$ cat src/rtl/instr_fetch_unit_pkg.sv
// Shared types and constants for the instruction fetch unit.
// The next-PC selector encodings must match those produced by the control unit.
package fetch_pkg;

   typedef enum logic [2:0] {
      ST_IDLE = 3'd0,
      ST_REQ  = 3'd1,
      ST_WAIT = 3'd2,
      ST_HOLD = 3'd3,
      ST_ERR  = 3'd4
   } fetch_state_e;

   localparam logic [1:0] PC_SRC_PLUS4  = 2'b00;
   localparam logic [1:0] PC_SRC_BRANCH = 2'b01;
   localparam logic [1:0] PC_SRC_JAL    = 2'b10;
   localparam logic [1:0] PC_SRC_JALR   = 2'b11;

   // addi x0, x0, 0: harmless opcode for the control unit while nothing is held
   localparam logic [31:0] NOP_INSTR_DEFAULT = 32'h0000_0013;
   localparam logic [31:0] RESET_PC_DEFAULT  = 32'h0000_0000;

   // Instruction addresses must be word aligned
   function automatic logic is_misaligned(input logic [31:0] addr);
      return addr[1:0] != 2'b00;
   endfunction

endpackage

$ cat src/rtl/instr_fetch_unit_if.sv
// Instruction-memory port: a valid/ready request channel carrying the fetch
// address and a valid-only response channel carrying the instruction word.
interface instr_fetch_unit_if;

   logic        imem_req_valid;
   logic        imem_req_ready;
   logic [31:0] imem_req_addr;
   logic        imem_rsp_valid;
   logic [31:0] imem_rsp_data;

   // The fetch unit issues requests and consumes responses
   modport master (
      output imem_req_valid,
      output imem_req_addr,
      input  imem_req_ready,
      input  imem_rsp_valid,
      input  imem_rsp_data
   );

   // The instruction memory accepts requests and returns data
   modport slave (
      input  imem_req_valid,
      input  imem_req_addr,
      output imem_req_ready,
      output imem_rsp_valid,
      output imem_rsp_data
   );

endinterface

$ cat src/rtl/instr_fetch_unit_next_pc_calc.sv
// Combinational next-PC selection. All adds wrap modulo 2^32; the jalr
// target has bit 0 cleared before the alignment check.
module next_pc_calc
   import fetch_pkg::*;
(
   input  logic [31:0] pc,
   input  logic [1:0]  pc_src,
   input  logic        branch_taken,
   input  logic [31:0] imm,
   input  logic [31:0] jalr_base,
   output logic [31:0] next_pc,
   output logic        misaligned
);

   logic [31:0] seq_pc;
   logic [31:0] rel_pc;
   logic [31:0] jalr_pc;

   assign seq_pc  = pc + 32'd4;
   assign rel_pc  = pc + imm;
   assign jalr_pc = (jalr_base + imm) & ~32'h1;

   // Pick the target requested by the control stage
   always_comb begin
      next_pc = seq_pc;
      case (pc_src)
         PC_SRC_PLUS4:  next_pc = seq_pc;
         PC_SRC_BRANCH: next_pc = branch_taken ? rel_pc : seq_pc;
         PC_SRC_JAL:    next_pc = rel_pc;
         PC_SRC_JALR:   next_pc = jalr_pc;
         default:       next_pc = seq_pc;
      endcase
   end

   assign misaligned = is_misaligned(next_pc);

endmodule

$ cat src/rtl/instr_fetch_unit.sv
// Instruction fetch unit: owns the PC, fetches one word at a time from a
// multi-cycle instruction memory and holds it for decode until retired.
// A misaligned jump target parks the unit in ERR until reset.
module instr_fetch_unit
   import fetch_pkg::*;
#(
   parameter logic [31:0] RESET_PC  = fetch_pkg::RESET_PC_DEFAULT,
   parameter logic [31:0] NOP_INSTR = fetch_pkg::NOP_INSTR_DEFAULT
) (
   input  logic                       clk,
   input  logic                       rst_n,
   instr_fetch_unit_if.master         imem,
   output logic [31:0]                instr,
   output logic                       instr_valid,
   output logic [31:0]                pc,
   output logic [31:0]                pc_plus4,
   input  logic                       advance,
   input  logic [1:0]                 pc_src,
   input  logic                       branch_taken,
   input  logic [31:0]                imm,
   input  logic [31:0]                jalr_base,
   output logic                       misalign_err
);

   fetch_state_e state_reg, state_next;
   logic [31:0]  pc_reg, pc_next;
   logic [31:0]  instr_reg, instr_next;
   logic [31:0]  target_pc;
   logic         target_misaligned;

   next_pc_calc u_next_pc_calc (
      .pc           (pc_reg),
      .pc_src       (pc_src),
      .branch_taken (branch_taken),
      .imm          (imm),
      .jalr_base    (jalr_base),
      .next_pc      (target_pc),
      .misaligned   (target_misaligned)
   );

   // State, PC and held instruction; reset abandons any in-flight request
   always_ff @(posedge clk or negedge rst_n) begin
      if (!rst_n) begin
         state_reg <= ST_IDLE;
         pc_reg    <= RESET_PC;
         instr_reg <= NOP_INSTR;
      end else begin
         state_reg <= state_next;
         pc_reg    <= pc_next;
         instr_reg <= instr_next;
      end
   end

   // Fetch sequencing: responses count only in WAIT, retires only in HOLD
   always_comb begin
      state_next = state_reg;
      pc_next    = pc_reg;
      instr_next = instr_reg;
      case (state_reg)
         ST_IDLE: state_next = ST_REQ;
         ST_REQ: begin
            if (imem.imem_req_ready) begin
               state_next = ST_WAIT;
            end
         end
         ST_WAIT: begin
            if (imem.imem_rsp_valid) begin
               instr_next = imem.imem_rsp_data;
               state_next = ST_HOLD;
            end
         end
         ST_HOLD: begin
            if (advance) begin
               pc_next    = target_pc;
               instr_next = NOP_INSTR;
               state_next = target_misaligned ? ST_ERR : ST_REQ;
            end
         end
         ST_ERR:  state_next = ST_ERR;
         default: state_next = ST_IDLE;
      endcase
   end

   // Outputs decoded from state and registers only
   assign imem.imem_req_valid = (state_reg == ST_REQ);
   assign imem.imem_req_addr  = pc_reg;
   assign instr_valid         = (state_reg == ST_HOLD);
   assign misalign_err        = (state_reg == ST_ERR);
   assign instr               = instr_reg;
   assign pc                  = pc_reg;
   assign pc_plus4            = pc_reg + 32'd4;

endmodule

$ cat src/flat_wrapper.sv
// flat-port wrapper written by rule: the top's interface ports become plain ports
module instr_fetch_unit_flat import fetch_pkg::*;
#(
   parameter logic [31:0] RESET_PC  = fetch_pkg::RESET_PC_DEFAULT,
   parameter logic [31:0] NOP_INSTR = fetch_pkg::NOP_INSTR_DEFAULT
)
  (clk, rst_n, instr, instr_valid, pc, pc_plus4, advance, pc_src, branch_taken, imm, jalr_base, misalign_err, imem_imem_req_valid, imem_imem_req_addr, imem_imem_req_ready, imem_imem_rsp_valid, imem_imem_rsp_data);
  instr_fetch_unit_if imem_i ();
  input  logic clk;
  input  logic rst_n;
  output logic [31:0] instr;
  output logic instr_valid;
  output logic [31:0] pc;
  output logic [31:0] pc_plus4;
  input  logic advance;
  input  logic [1:0] pc_src;
  input  logic branch_taken;
  input  logic [31:0] imm;
  input  logic [31:0] jalr_base;
  output logic misalign_err;
  output wire logic [$bits(imem_i.imem_req_valid)-1:0] imem_imem_req_valid;
  output wire logic [$bits(imem_i.imem_req_addr)-1:0] imem_imem_req_addr;
  input wire logic [$bits(imem_i.imem_req_ready)-1:0] imem_imem_req_ready;
  input wire logic [$bits(imem_i.imem_rsp_valid)-1:0] imem_imem_rsp_valid;
  input wire logic [$bits(imem_i.imem_rsp_data)-1:0] imem_imem_rsp_data;
  assign imem_imem_req_valid = imem_i.imem_req_valid;
  assign imem_imem_req_addr = imem_i.imem_req_addr;
  assign imem_i.imem_req_ready = imem_imem_req_ready;
  assign imem_i.imem_rsp_valid = imem_imem_rsp_valid;
  assign imem_i.imem_rsp_data = imem_imem_rsp_data;
  instr_fetch_unit #(.RESET_PC(RESET_PC), .NOP_INSTR(NOP_INSTR)) u_core (.clk(clk), .rst_n(rst_n), .imem(imem_i), .instr(instr), .instr_valid(instr_valid), .pc(pc), .pc_plus4(pc_plus4), .advance(advance), .pc_src(pc_src), .branch_taken(branch_taken), .imm(imm), .jalr_base(jalr_base), .misalign_err(misalign_err));
endmodule
$ cat config.mk
export PLATFORM = ihp-sg13g2
export DESIGN_NAME = instr_fetch_unit_flat
export DESIGN_NICKNAME = d
export VERILOG_FILES = /design/src/rtl/instr_fetch_unit_pkg.sv /design/src/rtl/instr_fetch_unit_if.sv /design/src/rtl/instr_fetch_unit_next_pc_calc.sv /design/src/rtl/instr_fetch_unit.sv /design/src/flat_wrapper.sv
export SDC_FILE = /design/constraint.sdc
export NUM_CORES = 1
export LEC_CHECK = 0
export BUFFER_PORTS_ARGS = -buffer_cell sg13g2_buf_2
export CAP_MARGIN = 40
export CORE_ASPECT_RATIO = 0.7
export CORE_MARGIN = 18
export CORE_UTILIZATION = 60
export CTS_BUF_LIST = sg13g2_buf_8
export DETAILED_ROUTE_END_ITERATION = 10
export HOLD_SLACK_MARGIN = 0.03
export PLACE_DENSITY = 0.89
export SLEW_MARGIN = 5
export SYNTH_ARGS = -nofsm -noshare
export SYNTH_HDL_FRONTEND = slang
export SYNTH_SLANG_ARGS = --single-unit
$ cat constraint.sdc
create_clock -name clk -period 3.55 [get_ports clk]
set_input_delay 0.355 -clock clk [delete_from_list [all_inputs] [get_ports clk]]
set_output_delay 0.355 -clock clk [all_outputs]
set_load 0.01 [all_outputs]
# After elaboration in Yosys (flattened, before gate mapping)
# Index checks and enable logic that the tools add are counted.
# word_totals
regBits,67
latchBits,0
ram_bits,0
mem_bits_ro,0
elab_cells,33
n_memories,0
# classes
add_sub_neg,3
mul,0
div,0
magnitude_cmp,0
eq_ne,10
n_shift,0
muxes,10
n_bitwise,0
n_reduce_logical,7
# ops
op,n
$pmux 32 s4,1
$mux 32,3
$add 32x32->32,2
$pmux 32 s2,1
$add 32x3->32 const B,1
$pmux 3 s5,1
$mux 3,4
$eq 3x2->1 const B,2
$reduce_and 3->1,2
$eq 2x2->1 const B,2
$ne 2x1->1 const B,2
$reduce_bool 2->1,2
$eq 3x1->1 const B,1
$eq 3x3->1 const B,1
$logic_not 3->1,1
$eq 2x1->1 const B,1
$logic_not 2->1,1
$ne 2x2->1 const B,1
$reduce_and 2->1,1

# Longest topological paths before layout
# Gate-level depths: netlist of run 1.
# depth
ltp_word,7
depth_mapped,17
mapped_depth_nobuf,13

# Hierarchy
# Synthesis of run 1 repeated with hierarchy kept, for this count alone.
# hier_totals
hier_cells,1107
area_unflattened_um2,13779.7
# modules_own_cells
mod,instances,cells_per_inst,area_per_inst_um2,seq_area_each_um2
next_pc_calc,1,792,7842.3,0.0
instr_fetch_unit,1,315,5937.4,3282.2

# Worst setup path after synthesis of run 1
# No wires, ideal clock.
# synth_path
path_kind,in2reg
start,input imm[0]
end,register u_core.pc_reg[31] (netlist: u_core.imem.imem_req_addr[31])
arrival_ns,2.145
t_required_ns,3.421
path_slack_ns,1.276
cell_stages,15
cell_sequence,buf_8 > a22oi_1 > o21ai_1 > a221oi_1 > or4_2 > a21o_2 > a21oi_2 > a221oi_1 > buf_4 > nor3_1 > o21ai_1 > o21ai_1 > a21o_1 > and4_1 > a22oi_1
# synth_via
elab_chain_cells,3
elab_cells_between_ends,4
# synth_rtl
item,line_no,rtl
"start, declared",flat_wrapper.sv:18,input logic [31:0] imm;
$add 32x32->32,instr_fetch_unit_next_pc_calc.sv:20,assign rel_pc = pc + imm;
$mux 32,instr_fetch_unit_next_pc_calc.sv:28,PC_SRC_BRANCH: next_pc = branch_taken ? rel_pc : seq_pc;
$pmux 32 s4 (*),instr_fetch_unit_next_pc_calc.sv:26,case (pc_src)
"end signal, assigned",instr_fetch_unit.sv:49,pc_reg <= pc_next;
"end, declared",instr_fetch_unit.sv:26,"logic [31:0] pc_reg, pc_next;"
# Mark *: on every way between the ends. The rest lies on a longest branch, timed or not.
# A chain may end at the register's enable or synchronous reset.

# Worst setup path after layout of run 1
# layout_path
start,register u_core.pc_reg[2] (netlist: u_core.imem.imem_req_addr[2])
end,output pc_plus4[31]
# layout_via
elab_chain_cells,1
# layout_rtl
item,line_no,rtl
$add 32x3->32,instr_fetch_unit.sv:91,assign pc_plus4 = pc_reg + 32'd4;
"end, declared",flat_wrapper.sv:14,output logic [31:0] pc_plus4;
# Every way passes these cells.

==> results.cfg, run 1 <==
[outcome]
outcome = finished, violations left
violations = fanout limit

[detailed_routing]
metal2Wirelength_mm = 16.9
ant_nets = 0
vias = 8504
wl_metal4_mm = 1.93
totalWireLength_mm = 35.0
via_per_inst = 6.37
wl_metal3_mm = 16.1
post_drt_wl_per_cell_um = 26.2
detail_route.iter0.violations = 592
drtPass1Iterations = 4
route.detailed.drc = 0

[clocking]
cts_setup_buffers = 0
clock_latency_ns = 0.23
post_cts_resized = 0
cts_max_level = 4
cts_num_sinks = 67
cts-root-buf = buf_8
cts_hold_buffers = 0
cts_max_path_buffers = 2
tritoncts = done
clk_pin_slew_ns = 0.03
cts_inserted_buffers = 17

[pwr]
power_density_nw_per_um2 = 288
peakVddDrop_uv = 2990
p_leak_nw = 511
total_power_mw = 4.47

[global_route]
track_usage = 0.130
grt_overflow_total = 0
antenna_found_initial = 0
grt_max_degree = 17
grt_pass1_wl_mm = 53.9
grt_pass1_vias = 8305

[place]
dpl.hpwl_mm = 28.9
gp_congestion = 0.577
io_buffers = 234
placed_cell_area_um2 = 15100

[die]
dieArea_um2 = 34800
start_util = 0.606
rows = 33
boundaryPins = 235
nWellTaps = 0
die_h_um = 162
die_w_um = 216
coreArea_um2 = 22300

[worst_setup_path]
slowest_delay_ns = 0.30
r2r_start = u_core.imem.imem_req_addr[2]
cp-end-kind = output pin
r2r-end = u_core.imem.imem_req_addr[29]
cp_slowest_cell = and4_1
critical_path_class = flop to output pin
critPathMaxFanout = 6
cp-start-kind = flop
required_ns = 3.19
reg2regPathDepth = 13
crit_chain = and4_1 -> and3_1 -> nand2_2 -> nor4_2 -> and4_1 -> and3_1 -> nand2_1 -> nor2_1 -> xnor2_1 -> buf_2
arrival_ns = 2.44
reg2reg_slack_ns = 1.06

[min_path]
hold_path.class = flop to flop
min_path_cells = 2
hold_path_end = u_core.instr[16]
hp-start = u_core.instr[16]

[final_layout]
final_nets = 1427
area_growth_pct = 14.9
drive_gt1_frac = 0.198
antennaDiodeCount = 0
final_util = 0.696
fin_area_um2 = 15600

[timing]
timing.max_slew.rel_slack = 0.800
rsz0062_at_grt = false
max_freq_ghz = 0.358
tightestPinTransition_ns = 0.502
setup_viol = 0
post-route-min-period_ns = 2.79
slew_viol_final = 0
whs_ns = 0.283
fin_skew_ns = 0.00609
fin_setup_tns_ns = 0
finalHoldViolCount = 0
drv_fanout = 1
period_share = 0.786

[yosys]
synthTopCellsByArea = dfrbpq_1 24%, o21ai_1 10%, xnor2_1 9.4%, buf_1 6.1%, nand2_1 6.0%
ys_seq_area_frac = 0.242
yosysUniqueCellTypes = 36
syn_nets = 1226
synth_top_cell_by_area = dfrbpq_1
synth-seq-cells = 67
synthCells = 1122
avgSynthCellArea_um2 = 12.1
synth_top_area_frac = 0.242
yosys_warnings = 1
syn_area_um2 = 13500

[run]
drv_cap = 0
==> layout by cell type (no fill, tap or decap), types with 30 or more instances in the layout <==
cell type,n
buf_1,95
a21oi_1,62
o21ai_1,150
inv_1,57
a22oi_1,36
and2_1,30
nand3_1,42
buf_2,234
xor2_1,35
nand2_1,112
nand2b_1,53
xnor2_1,88
dfrbpq_1,67
nor2_1,85
a221oi_1,30
==> logic make-up after synthesis <==
family,synth area share
simple gates,0.275
compound gates,0.235
flops,0.242
xor+xnor,0.132
buf+inv,0.112
mux,0.00402
==> cells in the mapped netlist <==
cell,count
nor2b_1,10
a22oi_1,36
buf_2,19
nand3_1,42
buf_16,1
and2_1,30
inv_1,44
a221oi_1,30
a21o_1,29
xnor2_1,88
nand4_1,7
nor4_1,3
nand2_1,112
nor4_2,3
buf_1,114
buf_8,4
a21oi_1,62
xor2_1,35
and4_1,7
nand2b_1,53
a21o_2,1
and3_1,8
or4_2,1
dfrbpq_1,67
or3_1,7
or4_1,2
nand2_2,1
o21ai_1,150
buf_4,9
a21oi_2,3
mux2_1,3
nor3_1,28
or2_1,20
nand3b_1,4
nor3_2,4
nor2_1,85
==> where the power goes <==
part	internal, mW	total [mW]	switching (mW)
Sequential	1.40	1.57	0.170
Clock	0.359	0.597	0.238
Combinational	0.975	2.30	1.33
Total	2.74	4.47	1.73
==> routing by layer <==
metal	GRT usage	vias to the layer above	part of all wire
Metal5	0	-	0.0015
Metal4	0.00328	14	0.055
Metal3	0.216	354	0.46
Metal2	0.309	3914	0.48
Metal1	-	4222	-
==> worst max-delay path: cells and delay by family (launching register included) <==
family | cells | cell delay [ns]
flip-flops | 1 | 0.23
AND/OR/NAND/NOR | 8 | 1.73
XOR/XNOR | 1 | 0.13
buffers and inverters | 1 | 0.12
==> final cells by class <==
type | instances | area, um2
Multi-Input combinational cell | 864 | 8750
Fill cell | 1157 | 6780
Sequential cell | 67 | 3280
Timing Repair Buffer | 329 | 2810
Clock buffer | 17 | 401
Inverter | 44 | 240
Clock inverter | 13 | 70.8
==> stage by stage <==
step / setup slack, ns / std cells
after floorplan: 1.28 / 1122
after global placement: 0.792 / 1304
after detailed placement: 0.664 / 1304
after CTS: 0.765 / 1334
after global routing: 0.577 / 1334
final: 0.758 / 1334
==> how the worst max path moves through the flow <==
stage                                  from                       endpoint  cells past startpoint
2_1_floorplan                        imm[0]  u_core.imem.imem_req_addr[31]                     15
3_3_place_gp                         imm[2]  u_core.imem.imem_req_addr[28]                     15
3_5_place_dp                         imm[2]  u_core.imem.imem_req_addr[28]                     15
4_1_cts        u_core.imem.imem_req_addr[2]                   pc_plus4[31]                     10
5_1_grt        u_core.imem.imem_req_addr[2]                   pc_plus4[31]                     10
6_report       u_core.imem.imem_req_addr[2]                   pc_plus4[31]                     10
(Power assumes the default switching activity.)
==> inputs of run 2 (changes only) <==
Settings changed: CORE_UTILIZATION 60 to 51, PLACE_DENSITY 0.89 to 0.8.
Clock period 3.55 ns to 2.45 ns, I/O delays scaled along.
==> run 2 against run 1 <==
Net effect: clock-buffer cell count is the same; sequential power rose by 46%; the run still ends with fanout limit unresolved; routed wire length rose by 2.4%; setup slack worse by 0.64 ns; highest routed layer unchanged.
==> results.cfg, run 2 (synthesis gave the netlist of run 1 again) <==
[outcome]
outcome = finished, violations left
violations = fanout limit

[clocking]
clk_pin_slew_ns = 0.03
cts_num_sinks = 67
cts_max_level = 4
cts_inserted_buffers = 17
cts-root-buf = buf_8
cts_max_path_buffers = 2
clock_latency_ns = 0.22
tritoncts = done

[worst_setup_path]
cp-end-kind = output pin
cp-start-kind = flop
critical_path.startpoint = u_core.imem.imem_req_addr[13]
arrival_ns = 2.09
r2r_start = u_core.imem.imem_req_addr[10]
r2r-end = u_core.imem.imem_req_addr[31]
critical_path_class = flop to output pin
crit_end = pc_plus4[31]
reg2reg_slack_ns = 0.16
required_ns = 2.20
critPathMaxFanout = 5
reg2regPathDepth = 13

[global_route]
metal3_usage = 0.203
grt_pass1_wl_mm = 55.0
antenna_found_initial = 0
gr-usage-metal4 = 0
gr-max-usage-layer = Metal2
track_usage = 0.115
grt_max_degree = 17
grt_pass1_vias = 8576
grt_overflow_total = 0
grt_util_metal2 = 0.267

[place]
gp_congestion = 0.582
placed_cell_area_um2 = 15300
dpl.hpwl_mm = 29.5
pre_cts_ws_ns = 0.0142
io_buffers = 234

[final_layout]
final_util = 0.615
area_growth_pct = 16.8
fin_area_um2 = 15800
final_cell_mix = 238 x buf_2, 150 x o21ai_1, 118 x buf_1
final_nets = 1456
seqCellArea_um2 = 3290
antennaDiodeCount = 0
final_common_cell = buf_2
drive_gt1_frac = 0.205
multi_input_area_um2 = 8760
fill_cells = 1469

[timing]
post-route-min-period_ns = 2.34
tightestPinTransition_ns = 0.404
max_freq_ghz = 0.428
slew_viol_final = 0
finalHoldViolCount = 0
setup_slack_ns = 0.113
whs_ns = 0.197
setup_viol = 0
fin_skew_ns = 0.00587
timing.max_slew.rel_slack = 0.839
drv_fanout = 1
period_share = 0.954

[die]
nWellTaps = 0
die_w_um = 231
coreArea_um2 = 25700
die_h_um = 172
boundaryPins = 235
rows = 35
dieArea_um2 = 39800
start_util = 0.526

[pwr]
power_density_nw_per_um2 = 414
peakVddDrop_uv = 7610
total_power_mw = 6.54
p_leak_nw = 697

[run]
drv_cap = 0

[detailed_routing]
ant_nets = 0
totalWireLength_mm = 35.8
detail_route.iter0.violations = 562
via_per_inst = 6.20
route.detailed.drc = 0
drtPass1Iterations = 5
vias = 8451
post_drt_wl_per_cell_um = 26.3

[min_path]
hold_path.class = input port to flop
## run 2: what timing repair did
item,4_1_cts,5_1_grt
endpoints found under the setup margin,1,5
setup buffers,2,3
pin swaps,1,2
gates resized for setup,1,9
hold buffers,0,0
## run 2: layer usage
layer	vias to the layer above	routed length, um
Metal2	3902	17300
Metal5	-	29
Metal3	255	17200
Metal1	4292	-
Metal4	2	1300
## run 2: cell type report
cell class	instances	share of cell area
clock buffers	17	0.0254
clock inverters	13	0.00448
repair buffers	358	0.193
flip-flops and latches	67	0.208
multi-input cells	864	0.554
inverters	44	0.0153
## run 2: critical path, stage by stage (launching register included)
cell and delay, ns:
dfrbpq_1 0.25, and4_1 0.19, nand3_1 0.19, or3_1 0.21
nor4_2 0.13, and4_2 0.26, and3_1 0.21, nand2_2 0.11
nor2_2 0.09, xnor2_1 0.12, buf_2 0.12
## run 2: worst min-delay path by stage
stage / from / to / slack (ns) / cells after the start
after floorplan: u_core.state_reg[2] / u_core.state_reg[1] / 0.26 / 1
after global placement: u_core.state_reg[2] / u_core.state_reg[1] / 0.27 / 1
after detailed placement: u_core.state_reg[2] / u_core.state_reg[1] / 0.27 / 1
after CTS: imem_imem_rsp_data[25] / u_core.instr[25] / 0.18 / 3
after global routing: imem_imem_rsp_data[25] / u_core.instr[25] / 0.18 / 3
final: imem_imem_rsp_data[25] / u_core.instr[25] / 0.20 / 3
## run 2: metrics by stage
step	setup TNS (ns)	std cells
finish	0	1363
global route	-0.000149	1363
CTS	0	1360
detailed placement	0	1328
global placement	0	1328
floorplan	0	1122
## run 2: power by group
group | total [mW] | switching (mW) | internal [mW]
logic | 3.36 | 1.92 | 1.45
clock network | 0.874 | 0.353 | 0.521
registers | 2.30 | 0.261 | 2.04
total | 6.54 | 2.53 | 4.01
==> inputs of run 3 (changes only) <==
Settings changed: CORE_UTILIZATION 51 to 57, PLACE_DENSITY 0.8 to 0.85.
Clock period 2.45 ns to 2.4 ns, I/O delays scaled along.
==> run 3 against run 2 <==
Net effect: the run still ends with fanout limit unresolved; hold slack worse by 0.031 ns; routed wire length is 2.5% higher; final area is 1.1% higher; global-route usage is 1.5 points higher; die area is 8.7% lower; critical path depth is 5 higher; total power is 3.4% higher; critical path type is now flop to flop; largest cell class unchanged; largest power group unchanged.
==> results.cfg, run 3 (synthesis gave the netlist of run 1 again) <==
[worst_setup_path]
crit_chain = buf_2 -> and4_1 -> and3_1 -> nand2_2 -> nor3_2 -> and2_2 -> and4_2 -> and2_2 -> nand2_1 -> xnor2_1 -> buf_2 -> a21oi_1 -> o21ai_1 -> o21ai_1 -> a21oi_1
cp-end-kind = flop
required_ns = 2.51
slowest_delay_ns = 0.22
critPathMaxFanout = 5
arrival_ns = 2.40
reg2regPathDepth = 15
cp-start-kind = flop
reg2reg_slack_ns = 0.10
cp_slowest_cell = and4_2
critical_path_class = flop to flop

[clocking]
clock_latency_ns = 0.23
cts_inserted_buffers = 17
cts-root-buf = buf_8
tritoncts = done
clk_pin_slew_ns = 0.03
cts_hold_buffers = 0
cts_max_path_buffers = 2
cts_num_sinks = 67
cts_max_level = 4

[outcome]
violations = fanout limit
outcome = finished, violations left

[global_route]
track_usage = 0.130
grt_overflow_total = 0
antenna_found_initial = 0
grt_pass1_wl_mm = 55.6
grt_max_degree = 17
grt_pass1_vias = 8426

[final_layout]
drive_gt1_frac = 0.206
final_util = 0.697
final_nets = 1478
final_common_cell = buf_2
area_growth_pct = 18.0
antennaDiodeCount = 0
final_cell_mix = 240 x buf_2, 150 x o21ai_1, 138 x buf_1

[detailed_routing]
drtPass1Iterations = 5
totalWireLength_mm = 36.7
vias = 8669
wl_metal3_mm = 17.0
ant_nets = 0
wl_metal4_mm = 1.90
route.detailed.drc = 0
detail_route.iter0.violations = 574
via_per_inst = 6.26
post_drt_wl_per_cell_um = 26.5
metal2Wirelength_mm = 17.7

[timing]
setup_viol = 0
tightestPinTransition_ns = 0.418
slew_viol_final = 0
drv_fanout = 1
setup_slack_ns = 0.104
timing.max_slew.rel_slack = 0.833
fin_skew_ns = 0.00703
period_share = 0.957
max_freq_ghz = 0.436
post-route-min-period_ns = 2.30
finalHoldViolCount = 0

[place]
io_buffers = 234
gp_congestion = 0.552
pre_cts_ws_ns = -0.0685
dpl.hpwl_mm = 30.3

[pwr]
p_sw_frac = 0.391
internal_power_mw = 4.12
clkPwrFrac = 0.130
power.switching_mw = 2.64
power_frac_comb = 0.521
power_density_nw_per_um2 = 423
p_seq_frac = 0.349
peakVddDrop_uv = 11400
total_power_mw = 6.76
p_leak_nw = 528

[die]
nWellTaps = 0
die_w_um = 220
start_util = 0.590
dieArea_um2 = 36300
rows = 33
coreArea_um2 = 22900
die_h_um = 165
boundaryPins = 235

[min_path]
min_path_cells = 2
hold_path.class = input port to flop

[run]
drv_cap = 0
-- run 3: routing by layer --
metal,vias to the layer above,track usage,part of all wire
Metal1,4340,-,-
Metal2,3956,0.310,0.48
Metal3,354,0.218,0.46
Metal4,19,0.00387,0.052
Metal5,-,0,0.0036
-- run 3: power groups by stage --
stage	Combinational [mW]	Sequential, mW	Clock [mW]
floorplan	2.28	2.30	0
global placement	3.35	2.34	0
detailed placement	3.45	2.35	0
CTS	3.47	2.34	0.885
global route	3.85	2.40	0.932
finish	3.52	2.36	0.877
-- run 3: final cells by class --
type | count | area [um2]
clock buffers | 17 | 401
inverters | 44 | 241
multi-input cells | 864 | 8760
clock inverters | 13 | 70.8
flip-flops and latches | 67 | 3290
repair buffers | 380 | 3220
fillers | 1173 | 6950
-- run 3: worst max-delay path, delay by kind of cell, from the launching register on --
family          cells  cell delay [ns]
buf+inv             2             0.24
xor+xnor            1             0.17
compound gates      4             0.39
simple gates        8             1.18
flops               1             0.21
-- run 3: timing repair --
item	CTS	global route
gates resized for setup	3	13
setup buffers	6	9
pin swaps	2	10
setup endpoints to repair	4	11
-- run 3: stage by stage --
stage / TNS [ns] / hold WS [ns] / area, um2 / cells
floorplan: 0 / 0.257 / 13500 / 1122
global placement: 0 / 0.271 / 15400 / 1340
detailed placement: -0.178 / 0.276 / 15400 / 1340
CTS: 0 / 0.153 / 15900 / 1376
global route: -0.00658 / 0.163 / 16000 / 1385
finish: 0 / 0.167 / 16000 / 1385
-- run 3: final timing paths --
check / startpoint / endpoint
max in group asynchronous: rst_n / u_core.instr[22]
worst max-delay path: u_core.imem.imem_req_addr[2] / u_core.imem.imem_req_addr[26]
worst min register to register: u_core.instr[23] / u_core.instr[23]
worst min-delay path: imem_imem_req_ready / u_core.state_reg[0]
worst max register to register: u_core.imem.imem_req_addr[2] / u_core.imem.imem_req_addr[26]
min in group asynchronous: rst_n / u_core.instr[14]
